File: config.mk
export PLATFORM = ihp-sg13g2
export DESIGN_NAME = strobe_arb
export DESIGN_NICKNAME = d
export VERILOG_FILES = /design/src/rtl/strobe_arb_pkg.sv /design/src/rtl/rr_pick.sv /design/src/rtl/strobe_arb.sv
export SDC_FILE = /design/constraint.sdc
export NUM_CORES = 1
export LEC_CHECK = 0
export ABC_AREA = 1
export BUFFER_PORTS_ARGS = -buffer_cell sg13g2_buf_2
export CAP_MARGIN = 20
export CORE_AREA = 18 18 81 84
export CTS_CLUSTER_SIZE = 4
export DETAILED_ROUTE_END_ITERATION = 6
export DIE_AREA = 0 0 99 102
export GPL_ROUTABILITY_DRIVEN = 0
export PLACE_DENSITY = 0.9
export SLEW_MARGIN = 10
export SYNTH_ARGS = -nofsm -noshare
export SYNTH_HDL_FRONTEND = slang
export SYNTH_SLANG_ARGS = --single-unit
export TNS_END_PERCENT = 10
File: constraint.sdc
create_clock -name clk -period 1.3 [get_ports clk]
set_input_delay 0.195 -clock clk [delete_from_list [all_inputs] [get_ports clk]]
set_output_delay 0.195 -clock clk [all_outputs]
set_load 0.02 [all_outputs]
File: src/rtl/strobe_arb_pkg.sv
// strobe_arb_pkg
// Shared types and limits for the strobe arbiter and the clock-control
// arbiters that reuse its round-robin picker.
//   strobe_arb_state_t  : sequencer states (idle, strobe, stretch, gap)
//   STROBE_ARB_MAX_NREQ : largest supported requester count
package strobe_arb_pkg;

    localparam int STROBE_ARB_MAX_NREQ = 8;

    // The stretch state only gets used when STROBE_ARB_STRETCH_EN is defined,
    // but it keeps its encoding so every build shares one state type.
    typedef enum logic [1:0] {
        S_IDLE    = 2'd0,
        S_STROBE  = 2'd1,
        S_STRETCH = 2'd2,
        S_GAP     = 2'd3
    } strobe_arb_state_t;

endpackage

File: src/rtl/rr_pick.sv
// rr_pick
// Combinational round-robin picker. It searches req upward starting one
// above ptr, wrapping modulo NREQ, and reports the first set bit. The
// requester at ptr itself is checked last, so the previous winner has the
// lowest priority.
//   req   in  NREQ   request vector
//   ptr   in  PW     index of the previous winner
//   found out 1      any request present
//   idx   out PW     index of the winning requester (holds ptr if none)
module rr_pick #(
    parameter int NREQ = 4,
    parameter int PW   = $clog2(NREQ)
) (
    input  logic [NREQ-1:0] req,
    input  logic [PW-1:0]   ptr,
    output logic            found,
    output logic [PW-1:0]   idx
);

    logic [PW:0]   sum;
    logic [PW-1:0] pos;

    // The loop runs from the farthest candidate to the nearest. The last
    // match written is therefore the nearest set bit above ptr.
    always_comb begin
        found = 1'b0;
        idx   = ptr;
        sum   = '0;
        pos   = '0;
        for (int i = NREQ; i >= 1; i--) begin
            sum = {1'b0, ptr} + (PW+1)'(i);
            if (sum >= (PW+1)'(NREQ)) begin
                sum = sum - (PW+1)'(NREQ);
            end
            pos = sum[PW-1:0];
            if (req[pos]) begin
                found = 1'b1;
                idx   = pos;
            end
        end
    end

endmodule

File: src/rtl/strobe_arb.sv
// strobe_arb
// Round-robin arbiter and sequencer that shares one strobe line among NREQ
// requesters. Each grant drives the strobe for max(len,1) cycles. When
// STROBE_ARB_STRETCH_EN is defined, one trailing stretch cycle follows. After
// the strobe come GAP dead cycles, then a single idle arbitration cycle.
//   clk     in  1      system clock
//   rst_n   in  1      asynchronous active-low reset
//   req     in  NREQ   level requests, held until done
//   len     in  LENW   strobe length, sampled at grant (0 means 1)
//   gnt     out NREQ   one-hot grant for the strobe (and stretch) duration
//   owner   out PW     current or most recent grantee
//   strobe  out 1      shared strobe
//   busy    out 1      high whenever the sequencer is not idle
//   done    out NREQ   one-cycle pulse to the owner after its last strobe cycle
module strobe_arb
    import strobe_arb_pkg::*;
#(
    parameter int NREQ = 4,
    parameter int LENW = 3,
    parameter int GAP  = 1
) (
    input  logic                    clk,
    input  logic                    rst_n,
    input  logic [NREQ-1:0]         req,
    input  logic [LENW-1:0]         len,
    output logic [NREQ-1:0]         gnt,
    output logic [$clog2(NREQ)-1:0] owner,
    output logic                    strobe,
    output logic                    busy,
    output logic [NREQ-1:0]         done
);

    localparam int PW = $clog2(NREQ);
    localparam logic [2:0] GAP_INIT = 3'(GAP);
    localparam strobe_arb_state_t POST_STATE = (GAP > 0) ? S_GAP : S_IDLE;

    strobe_arb_state_t state;
    logic [LENW-1:0]   cnt;
    logic [2:0]        gap_cnt;
    logic [PW-1:0]     ptr;
    logic              pick_found;
    logic [PW-1:0]     pick_idx;

    rr_pick #(
        .NREQ (NREQ),
        .PW   (PW)
    ) u_pick (
        .req   (req),
        .ptr   (ptr),
        .found (pick_found),
        .idx   (pick_idx)
    );

    // Leaving the final strobe cycle clears gnt and strobe. It also echoes
    // the one-hot gnt onto done, so the pulse lands in the first cycle after
    // the strobe, whether that cycle is a gap cycle or the idle cycle.
    always_ff @(posedge clk or negedge rst_n) begin
        if (!rst_n) begin
            state   <= S_IDLE;
            cnt     <= '0;
            gap_cnt <= '0;
            ptr     <= PW'(NREQ-1);
            gnt     <= '0;
            owner   <= '0;
            strobe  <= 1'b0;
            busy    <= 1'b0;
            done    <= '0;
        end else begin
            done <= '0;
            case (state)
                S_IDLE: begin
                    if (pick_found) begin
                        state  <= S_STROBE;
                        cnt    <= (len == '0) ? LENW'(1) : len;
                        gnt    <= NREQ'(1) << pick_idx;
                        owner  <= pick_idx;
                        ptr    <= pick_idx;
                        strobe <= 1'b1;
                        busy   <= 1'b1;
                    end
                end
                S_STROBE: begin
                    if (cnt == LENW'(1)) begin
`ifdef STROBE_ARB_STRETCH_EN
                        state   <= S_STRETCH;
`else
                        state   <= POST_STATE;
                        strobe  <= 1'b0;
                        gnt     <= '0;
                        done    <= gnt;
                        busy    <= (GAP > 0);
                        gap_cnt <= GAP_INIT;
`endif
                    end else begin
                        cnt <= cnt - LENW'(1);
                    end
                end
`ifdef STROBE_ARB_STRETCH_EN
                S_STRETCH: begin
                    state   <= POST_STATE;
                    strobe  <= 1'b0;
                    gnt     <= '0;
                    done    <= gnt;
                    busy    <= (GAP > 0);
                    gap_cnt <= GAP_INIT;
                end
`endif
                S_GAP: begin
                    if (gap_cnt <= 3'd1) begin
                        state <= S_IDLE;
                        busy  <= 1'b0;
                    end else begin
                        gap_cnt <= gap_cnt - 3'd1;
                    end
                end
                default: begin
                    state  <= S_IDLE;
                    strobe <= 1'b0;
                    gnt    <= '0;
                    busy   <= 1'b0;
                end
            endcase
        end
    end

endmodule

# Yosys cells after proc, flatten, opt, wreduce, memory -nomap -nowiden
# Index checks and enable logic that the tools add are counted.
# W data, S select, Z words.
# word_totals
reg_bits	22
latchBits	0
ramBits	0
romBits	0
in_bits	9
elab_cells	89
mem_count	0
# op_classes
add_sub_neg	10
n_mul	0
div_mod_pow	0
order_cmp	9
eq_ne	8
shifts	1
mux	42
n_bitwise	1
reduce_logical	9
# ops
cell	n
$mux W2	11
$mux W4	4
$mux W3	5
$ge A3 B3 Y1 const B	4
$lt A2 B3 Y1 const B	4
$mux W1	12
$pmux W3 S2	2
$pmux W4 S3	1
$reduce_and A3 Y1	4
$ne A2 B2 Y1 const B	5
$bmux W1 S2	4
$sub A2 B1 Y2 const B	4
$add A2 B2 Y3 const B	2
$pmux W1 S3	2
$pmux W2 S3	1
$sub A3 B1 Y3 const B	2
$reduce_bool A2 Y1	2
$shl A1 B2 Y4 const A	1
$add A2 B1 Y3 const B	1
$add A2 B3 Y3 const B	1
$eq A3 B1 Y1 const B	1
$le A3 B1 Y1 const B	1
$logic_not A3 Y1	1
$eq A2 B1 Y1 const B	1
other kinds (4)	4

# Depth between registers and ports, before layout
# Gate-level depths: netlist of run 1.
# depth
ltp_word	12
ltp_mapped	11
mapped_depth_nobuf	11

# Hierarchy
# Synthesis of run 1 repeated with hierarchy kept, for this count alone.
# hier_totals
hier_cells	155
hier_area_um2	2171.8
# modules_own_cells
module	n_inst	cells_each	area_each_um2	seq_area_each_um2
strobe_arb	1	117	1809.0	1028.8
rr_pick	1	38	362.8	0.0

# Worst setup path after synthesis of run 1
# Ideal clock, no wire load.
# synth_timing
kind	register to register
from	register ptr[0]
to	register gnt[0]
setup_ns	0.117
arrival_ns	0.916
required_ns	1.183
path_slack_ns	0.266
stages_incl_launch_ff	10
period_less_slack_ns	1.034
cell_sequence	dfrbpq_1 -> buf_16 -> nand2_2 -> nand2_2 -> nor2_2 -> nand3_1 -> nand3_1 -> nor2b_2 -> nand3_1 -> nand2_1
# synth_via
elab_chain_cells	12
word_cells_on_any_way	37
# synth_rtl
item	line	source
start, declared	strobe_arb.sv:40	logic [PW-1:0] ptr;
start signal, assigned	strobe_arb.sv:62	ptr <= PW'(NREQ-1);
start signal, assigned	strobe_arb.sv:77	ptr <= pick_idx;
$add A2 B3 Y3	rr_pick.sv:31	sum = {1'b0, ptr} + (PW+1)'(i);
$ge A3 B3 Y1 or $sub A2 B1 Y2 (tied branches)	rr_pick.sv:32, rr_pick.sv:33	
$mux W2	rr_pick.sv:32	if (sum >= (PW+1)'(NREQ)) begin
$bmux W1 S2	rr_pick.sv:36	if (req[pos]) begin
$mux W1 (not written as such)	rr_pick.sv:36	
$mux W2 (4 in a row)	rr_pick.sv:36	
$shl A1 B2 Y4	strobe_arb.sv:75	gnt <= NREQ'(1) << pick_idx;
$mux W4	strobe_arb.sv:72	if (pick_found) begin
$pmux W4 S3	strobe_arb.sv:70	case (state)
end signal, assigned	strobe_arb.sv:75	
end, declared	strobe_arb.sv:26	output logic [NREQ-1:0] gnt,
# Several ways; a longest one is shown, not always the timed one. The select of a mux whose other input is x is not followed.
# A chain may end at the register's enable or synchronous reset.

# Final worst setup path of run 1
# layout_timing
from	register ptr[0]
to	register gnt[2]
# The elaborated chain is that of the path after synthesis.

==> flow_summary_export.csv, run 1 <==
group,metric,value,unit
run_status,outcome,"finished, final reports clean",
power,power_per_cell_area,1040,nW/µm²
routing,wl_metal2,2.08,mm
critical_path,timing.rr.start,"ptr[0]",
timing,clock_skew,0.00405,ns
die,coreArea,4010,µm²
critical_path,endpoint_kind,"register",
yosys,synth_fp_nets,154,
clock_tree,h-tree-depth,2,
yosys,synth_top_cell_area_share,48.7,%
routing,vias,1048,
die,initial_core_util,52.7,%
clock_tree,cts_tree,"built",
yosys,yosysUniqueCellTypes,23,
global_routing,antenna_found_initial,0,
routing,wirelength,3.70,mm
placement,port_buffers,20,
timing,tightest_slew,0.217,ns
global_routing,grt_use_metal2,16.3,%
layout,area_delta_synth_final,11.6,%
global_routing,top_usage_layer,"Metal2",
clock_tree,ctsHoldBuffers,0,
layout,stdcell_area,2360,µm²
timing,fin_tns_setup,0,ns
layout,drive_above_1_share,22.5,%
critical_path,r2r_cells,7,
timing,hold_ws,0.178,ns
yosys,yosys.area.top_type,"dfrbpq_1",
clock_tree,clock_latency,0.19,ns
routing,routed-wl-metal4,228,µm
timing,finalHoldViolations,0,
timing,slew_headroom,91.4,%
timing,fin_ws,0.0813,ns
global_routing,grtUsageTotal,5.71,%
power,max-vdd-ir-drop,11.8,mV
routing,drc,0,
clock_tree,cts_max_path_buffers,2,
routing,post_drt_wl_per_cell,20.8,µm
yosys,seq_area_frac_synth,48.7,%
clock_tree,clkSinkCount,21,
timing,maxSlewViolCount,0,
clock_tree,clockRootBuffer,"buf_2",
yosys,ys_warn_count,1,
die,nWellTaps,0,
die,fp.dieW,99,µm
layout,nets,186,
timing,drv_fanout,0,
critical_path,start_kind,"register",
timing,fin_crit_sh,93.7,%
global_routing,grt_overflow_total,0,
layout,finish.utilization,58.8,%
critical_path,r2r_slack,0.08,ns
min_path,hp-class,"input port to asynchronous set/reset pin",
critical_path,crit_type,"register to register",
routing,metal3_wirelength,1.39,mm
yosys,synth_area_leaders,"dfrbpq_1 (49%), nand2_1 (15%), nand3_1 (5.2%)",
power,p_leak,115,nW
yosys,syn_area,2110,µm²
die,die_h,102,µm
job,maxCapViolCount,0,
timing,period_minus_slack,1.22,ns
global_routing,metal4_usage,0.188,%
global_routing,grt_max_degree,9,
critical_path,cp.required,1.38,ns
die,rows,17,
global_routing,grt_pass1_vias,1005,
die,fp.dieArea,10100,µm²
routing,drtIter0Drc,74,
placement,dp_hpwl,3.04,mm
timing,rsz0062_at_grt,"true",
placement,placed_cell_area,2290,µm²
die,io_pins,21,
critical_path,crit_fanout,7,
critical_path,cp.arrival,1.30,ns
layout,antenna_cells,0,
global_routing,grt_pass1_wl,6.24,mm
timing,fmax,821,MHz
critical_path,r2r_end,"gnt[2]",
clock_tree,clk_pin_slew_worst_paths,0.07,ns
yosys,synth_area_per_cell,14.6,µm²
global_routing,use_metal3,7.32,%
yosys,ys_ff_latch,21,
yosys,synth_top_flop_cell,"dfrbpq_1",
timing,setup_viol,0,
routing,vias_per_cell,5.89,
placement,preCtsSetupSlack,0.0791,ns
routing,ant_nets,0,
routing,dr.pass1.iters,4,
yosys,synth_cells,145,
clock_tree,numCtsBuffers,5,
metrics by stage:
| stage | power (W) | cells |
|---|---|---|
| after detailed placement | 0.00222 | 169 |
| final | 0.00246 | 178 |
| after global placement | 0.00217 | 169 |
| after global routing | 0.00263 | 178 |
| after floorplan | 0.00203 | 145 |
| after CTS | 0.00244 | 177 |
report_power, final:
group,switching (W),total (W),internal (W)
Clock,0.000138,0.000222,0.0000838
Sequential,0.0000947,0.00123,0.00113
Combinational,0.000605,0.00101,0.000405
worst max path at each step:
stage	slack (ns)	start	cells after the start	endpoint
2_1_floorplan	0.27	ptr[0]	9	gnt[0]
3_3_place_gp	0.15	ptr[0]	8	ptr[0]
3_5_place_dp	0.08	ptr[0]	8	ptr[0]
4_1_cts	0.04	ptr[0]	7	gnt[2]
5_1_grt	-0.003	ptr[0]	7	gnt[3]
6_report	0.08	ptr[0]	7	gnt[2]
what timing repair did:
item	4_1_cts	5_1_grt
endpoints found under the hold margin	0	0
gates resized for setup	0	2
setup buffers	0	2
endpoints found under the setup margin	0	10
synth_stat cells, drive strengths merged, types with 2 or more instances:
library cell and number:
o21ai 11, inv 16, a22oi 3, a21oi 5
a21o 2, nor2 7, nand2 51, nor2b 7
dfrbpq 21, nand2b 3, nand3 12
worst max-delay path, cell delays in order, from the launching register on:
cell and delay, ns:
dfrbpq_2 0.24, buf_1 0.15, xor2_1 0.18, nand2_1 0.09, a21oi_1 0.13, nor2b_2 0.14
nand3_1 0.11, nand2_1 0.05
sequential cells by signal, indices dropped and copies added, names as in the netlist:
| name | flops |
|---|---|
| done | 4 |
| owner | 2 |
| strobe | 1 |
| ptr | 2 |
| gnt | 4 |
| state | 1 |
| cnt | 3 |
| busy | 1 |
| gap_cnt | 3 |
layout by cell type (no fill, tap or decap), types with 2 or more instances in the layout:
cell       n
o21ai_1   11
nor2b_1    4
buf_1      5
nor2_1     5
nand2_1   45
inv_1     18
a21o_1     2
nand2b_1   2
buf_2     26
nor2_2     2
nor2b_2    3
nand3_1   12
a21oi_1    5
nand2_2    6
dfrbpq_1  20
a22oi_1    3
layer usage:
metal	part of all wire [%]	vias up
Metal5	0	-
Metal2	56	464
Metal1	-	546
Metal3	38	38
Metal4	6.2	0
layout make-up:
cell class                 count  area, µm²
inverter                      16       88.9
fill                         222       1650
clock inverter                 3       16.3
sequential                    21       1030
timing repair buffer          26        227
clock buffer                   5       45.4
multi-input combinational    107        951
cell families (layout without fill, tap and decap cells):
| family | count (synthesis) | count (layout) | synth area share, % |
|---|---|---|---|
| mux | 1 | 1 | 0.858 |
| compound gates | 21 | 21 | 9.61 |
| buf+inv | 17 | 50 | 6.35 |
| flops | 21 | 21 | 48.7 |
| simple gates | 83 | 83 | 33.1 |
| xor+xnor | 2 | 2 | 1.37 |
No activity file was read; power rests on OpenSTA's default activity.
==> run 2: changes to the inputs <==
CTS_BUF_LIST = sg13g2_buf_16   (was default)
==> flow_summary_export.csv, run 2 (synthesis results as in run 1) <==
group,metric,value,unit
run_status,outcome,"finished, final reports clean",
critical_path,cp.arrival,1.21,ns
layout,finish.utilization,63.3,%
critical_path,worstPathCellList,"buf_1 -> xor2_1 -> nand2_1 -> a21oi_1 -> nor2b_2 -> nand3_1 -> nand2_1",
clock_tree,ctsHoldBuffers,0,
routing,post_drt_wl_per_cell,21.6,µm
global_routing,antenna_found_initial,0,
power,total_power,0.00302,W
critical_path,crit_fanout,7,
routing,wirelength,3.85,mm
global_routing,grt_pass1_vias,1031,
die,fp.dieArea,10100,µm²
layout,layout_commonest_cell,"nand2_1",
clock_tree,clockRootBuffer,"buf_16",
clock_tree,cts_max_path_buffers,2,
timing,clock_skew,0.00198,ns
die,fp.dieW,99,µm
routing,vias_per_cell,6.10,
power,max-vdd-ir-drop,9.58,mV
timing,finalHoldViolations,0,
layout,drive_above_1_share,21.9,%
timing,setup_viol,0,
placement,placed_cell_area,2290,µm²
timing,slew_headroom,91.1,%
placement,port_buffers,20,
placement,dp.cells,169,
global_routing,grtUsageTotal,5.85,%
global_routing,grt_overflow_total,0,
layout,layout.cells.most_common_list,"nand2_1 (45), dfrbpq_1 (20), buf_2 (20)",
timing,tightest_slew,0.223,ns
routing,wl_metal2,2.19,mm
power,power_per_cell_area,1190,nW/µm²
layout,final_cells,178,
routing,metal3_wirelength,1.39,mm
critical_path,cp_slowest_stage_delay,0.22,ns
timing,rsz0062_at_grt,"false",
global_routing,grt_max_degree,9,
clock_tree,clock_latency,0.13,ns
clock_tree,clk_pin_slew_worst_paths,0.02,ns
critical_path,crit_type,"register to register",
timing,period_minus_slack,1.19,ns
layout,top_regs,"done (4), gnt (4)",
layout,stdcell_area,2540,µm²
layout,area_delta_synth_final,20.1,%
routing,dr.pass1.iters,4,
die,die_h,102,µm
routing,vias,1086,
die,nWellTaps,0,
die,io_pins,21,
clock_tree,numCtsBuffers,5,
critical_path,cp.required,1.31,ns
placement,dp_hpwl,3.04,mm
clock_tree,h-tree-depth,2,
routing,drtIter0Drc,78,
power,p_leak,110,nW
global_routing,grt_pass1_wl,6.38,mm
critical_path,crit_slowest_cell,"dfrbpq_2",
routing,drc,0,
layout,nets,186,
clock_tree,clkSinkCount,21,
layout,antenna_cells,0,
die,coreArea,4010,µm²
job,maxCapViolCount,0,
timing,fmax,838,MHz
timing,fin_tns_setup,0,ns
critical_path,start_kind,"register",
timing,drv_fanout,0,
routing,routed-wl-metal4,257,µm
min_path,hp-class,"input port to asynchronous set/reset pin",
critical_path,cpMostUsedCell,"nand2_1",
timing,maxSlewViolCount,0,
routing,ant_nets,0,
die,rows,17,
die,initial_core_util,52.7,%
clock_tree,cts_tree,"built",
timing,fin_crit_sh,91.8,%
critical_path,endpoint_kind,"register",
-- run 2: power breakdown --
part / switching [W] / internal (W)
logic: 0.000612 / 0.000401
registers: 0.0000975 / 0.00114
clock network: 0.000202 / 0.000566
total: 0.000912 / 0.00211
-- run 2: cell type report --
class	instances	area [µm²]
Clock inverter	3	16.3
Clock buffer	5	227
Multi-Input combinational cell	107	951
Inverter	16	88.9
Fill cell	209	1470
Timing Repair Buffer	26	225
Sequential cell	21	1030
-- run 2: critical path, delay by kind of cell (launching register included) --
family                    cells  cell delay (ns)
and+or+nand+nor               4             0.39
AOI/OAI and AO/OA             1             0.13
buffers and inverters         1             0.15
DFF                           1             0.22
xor gates and xnor gates      1             0.18
-- run 2: final timing paths --
path,end,slack [ns],start,cells after the start
setup reg to reg,gnt[2],0.11,ptr[0],7
min in group clk,done[0],0.29,gnt[0],1
hold reg to reg,done[0],0.29,gnt[0],1
setup / recovery,gnt[2],0.11,ptr[0],7
hold / removal,gap_cnt[1],0.24,rst_n,1
max in group asynchronous,strobe,0.77,rst_n,2
-- run 2: through the flow --
step	setup slack, ns	hold slack (ns)
finish	0.107	0.241
global route	0.00911	0.234
CTS	0.0696	0.233
detailed placement	0.0791	0.284
global placement	0.150	0.279
floorplan	0.266	0.278
-- run 2: repair_timing --
item                                    CTS  global route
endpoints found under the setup margin    0            10
setup buffers                             0             2
hold endpoints to repair                  0             0
resized for setup                         0             1
-- run 2: per-layer routing --
layer | part of all wire, % | GRT usage, % | vias up
Metal1 | - | - | 546
Metal2 | 57 | 16.6 | 487
Metal3 | 36 | 7.58 | 53
Metal4 | 6.7 | 0.188 | 0
Metal5 | 0 | 0 | -
==> run 3: changes to the inputs <==
==> constraint.sdc (replaced) <==
create_clock -name clk -period 1.3 [get_ports clk]
set_input_delay 0.065 -clock clk [delete_from_list [all_inputs] [get_ports clk]]
set_output_delay 0.065 -clock clk [all_outputs]
set_load 0.02 [all_outputs]
==> flow_summary_export.csv, run 3 (synthesis results as in run 1) <==
group,metric,value,unit
power,p_int,0.00211,W
timing,period_minus_slack,1.15,ns
power,p_sw_share,30.2,%
routing,vias,1069,
clock_tree,clock_latency,0.13,ns
clock_tree,clk_pin_slew_worst_paths,0.02,ns
layout,finish.utilization,63.2,%
timing,fmax,867,MHz
routing,drtIter0Drc,105,
placement,dp_hpwl,2.80,mm
clock_tree,cts_tree,"built",
power,power_per_cell_area,1190,nW/µm²
timing,hold_ws,0.110,ns
placement,preCtsSetupSlack,0.110,ns
timing,drv_fanout,0,
critical_path,crit_start,"ptr[0]",
die,initial_core_util,52.7,%
layout,drive_above_1_share,22.6,%
critical_path,timing.rr.start,"ptr[0]",
layout,layout.cells.most_common_list,"nand2_1 (45), buf_2 (21), dfrbpq_1 (20)",
critical_path,start_kind,"register",
job,maxCapViolCount,0,
layout,antenna_cells,0,
die,io_pins,21,
die,fp.dieArea,10100,µm²
power,p_leak,110,nW
layout,final_cells,177,
die,fp.dieW,99,µm
global_routing,grt_pass1_wl,6.38,mm
timing,tightest_slew,0.235,ns
timing,finalHoldViolations,0,
layout,area_delta_synth_final,19.8,%
placement,dp.cells,169,
power,p_switching,0.000911,W
power,p_seq_share,40.9,%
die,coreArea,4010,µm²
critical_path,endpoint_kind,"register",
global_routing,grtUsageTotal,5.75,%
layout,layout_commonest_cell,"nand2_1",
timing,setup_viol,0,
clock_tree,h-tree-depth,2,
routing,vias_per_cell,6.04,
power,max-vdd-ir-drop,7.37,mV
timing,fin_crit_sh,88.7,%
global_routing,grt_max_degree,9,
timing,fin_ws,0.147,ns
clock_tree,clockRootBuffer,"buf_16",
run_status,outcome,"finished, final reports clean",
timing,maxSlewViolCount,0,
power,pwr-share-comb,33.3,%
timing,fin_tns_setup,0,ns
die,nWellTaps,0,
timing,rsz0062_at_grt,"false",
layout,nets,185,
die,rows,17,
clock_tree,clkSinkCount,21,
layout,nFillCells,206,
power,clockPowerShare,25.9,%
critical_path,crit_fanout,7,
min_path,hp-class,"input port to asynchronous set/reset pin",
timing,clock_skew,0.00146,ns
critical_path,cp.arrival,1.15,ns
critical_path,cp.required,1.29,ns
die,die_h,102,µm
routing,drc,0,
routing,wirelength,3.83,mm
routing,ant_nets,0,
critical_path,crit_type,"register to register",
timing,slew_headroom,90.6,%
routing,dr.pass1.iters,4,
placement,port_buffers,20,
global_routing,antenna_found_initial,0,
clock_tree,numCtsBuffers,5,
clock_tree,cts_max_path_buffers,2,
global_routing,grt_pass1_vias,1037,
layout,top_regs,"done (4), gnt (4)",
routing,post_drt_wl_per_cell,21.6,µm
global_routing,grt_overflow_total,0,
clock_tree,ctsHoldBuffers,0,
==> run 3: critical path: stages, from the launching register on <==
cell	delay, ns
dfrbpq_2	0.22
buf_2	0.12
xor2_1	0.16
nand2_1	0.08
nand2_1	0.07
nand2_1	0.07
nand3_1	0.05
nand2_1	0.11
o21ai_1	0.12
==> run 3: worst paths after layout <==
path / end / slack [ns] / depth (start not counted)
max: owner[0] / 0.15 / 8
min: gap_cnt[1] / 0.11 / 1
max reg2reg: owner[0] / 0.15 / 8
min reg2reg: owner[1] / 0.29 / 2
max in group asynchronous: done[2] / 0.89 / 2
min in group clk: cnt[0] / 0.20 / 3
==> run 3: power groups by stage <==
stage          Sequential (W)  Combinational [W]  Clock [W]
2_1_floorplan         0.00125           0.000775          0
5_1_grt               0.00125            0.00112   0.000819
3_3_place_gp          0.00123           0.000940          0
6_report              0.00123            0.00100   0.000781
4_1_cts               0.00123           0.000991   0.000784
3_5_place_dp          0.00124           0.000973          0
==> run 3: per-layer routing <==
layer / vias to the layer above / wire length [µm] / track usage (%)
Metal1: 544 / - / -
Metal2: 490 / 2190 / 16.5
Metal3: 35 / 1450 / 7.43
Metal4: 0 / 186 / 0
Metal5: - / 0 / 0
==> run 3: area by class of cell <==
type / instances / area [µm²] / share of cell area, %
clock buffers: 5 / 227 / 8.95
clock inverters: 3 / 16.3 / 0.645
multi-input cells: 107 / 951 / 37.5
repair buffers: 25 / 220 / 8.67
inverters: 16 / 88.9 / 3.51
flip-flops and latches: 21 / 1030 / 40.7
==> run 3: what timing repair did <==
item / in CTS / in global routing
endpoints found under the setup margin: 0 / 8
setup buffers: 0 / 1
resized for setup: 0 / 2
==> run 3: through the flow <==
stage	cell area, µm²	power [W]
after global routing	2530	0.00319
after floorplan	2110	0.00203
after global placement	2290	0.00217
after CTS	2530	0.00301
final	2530	0.00302
after detailed placement	2290	0.00221
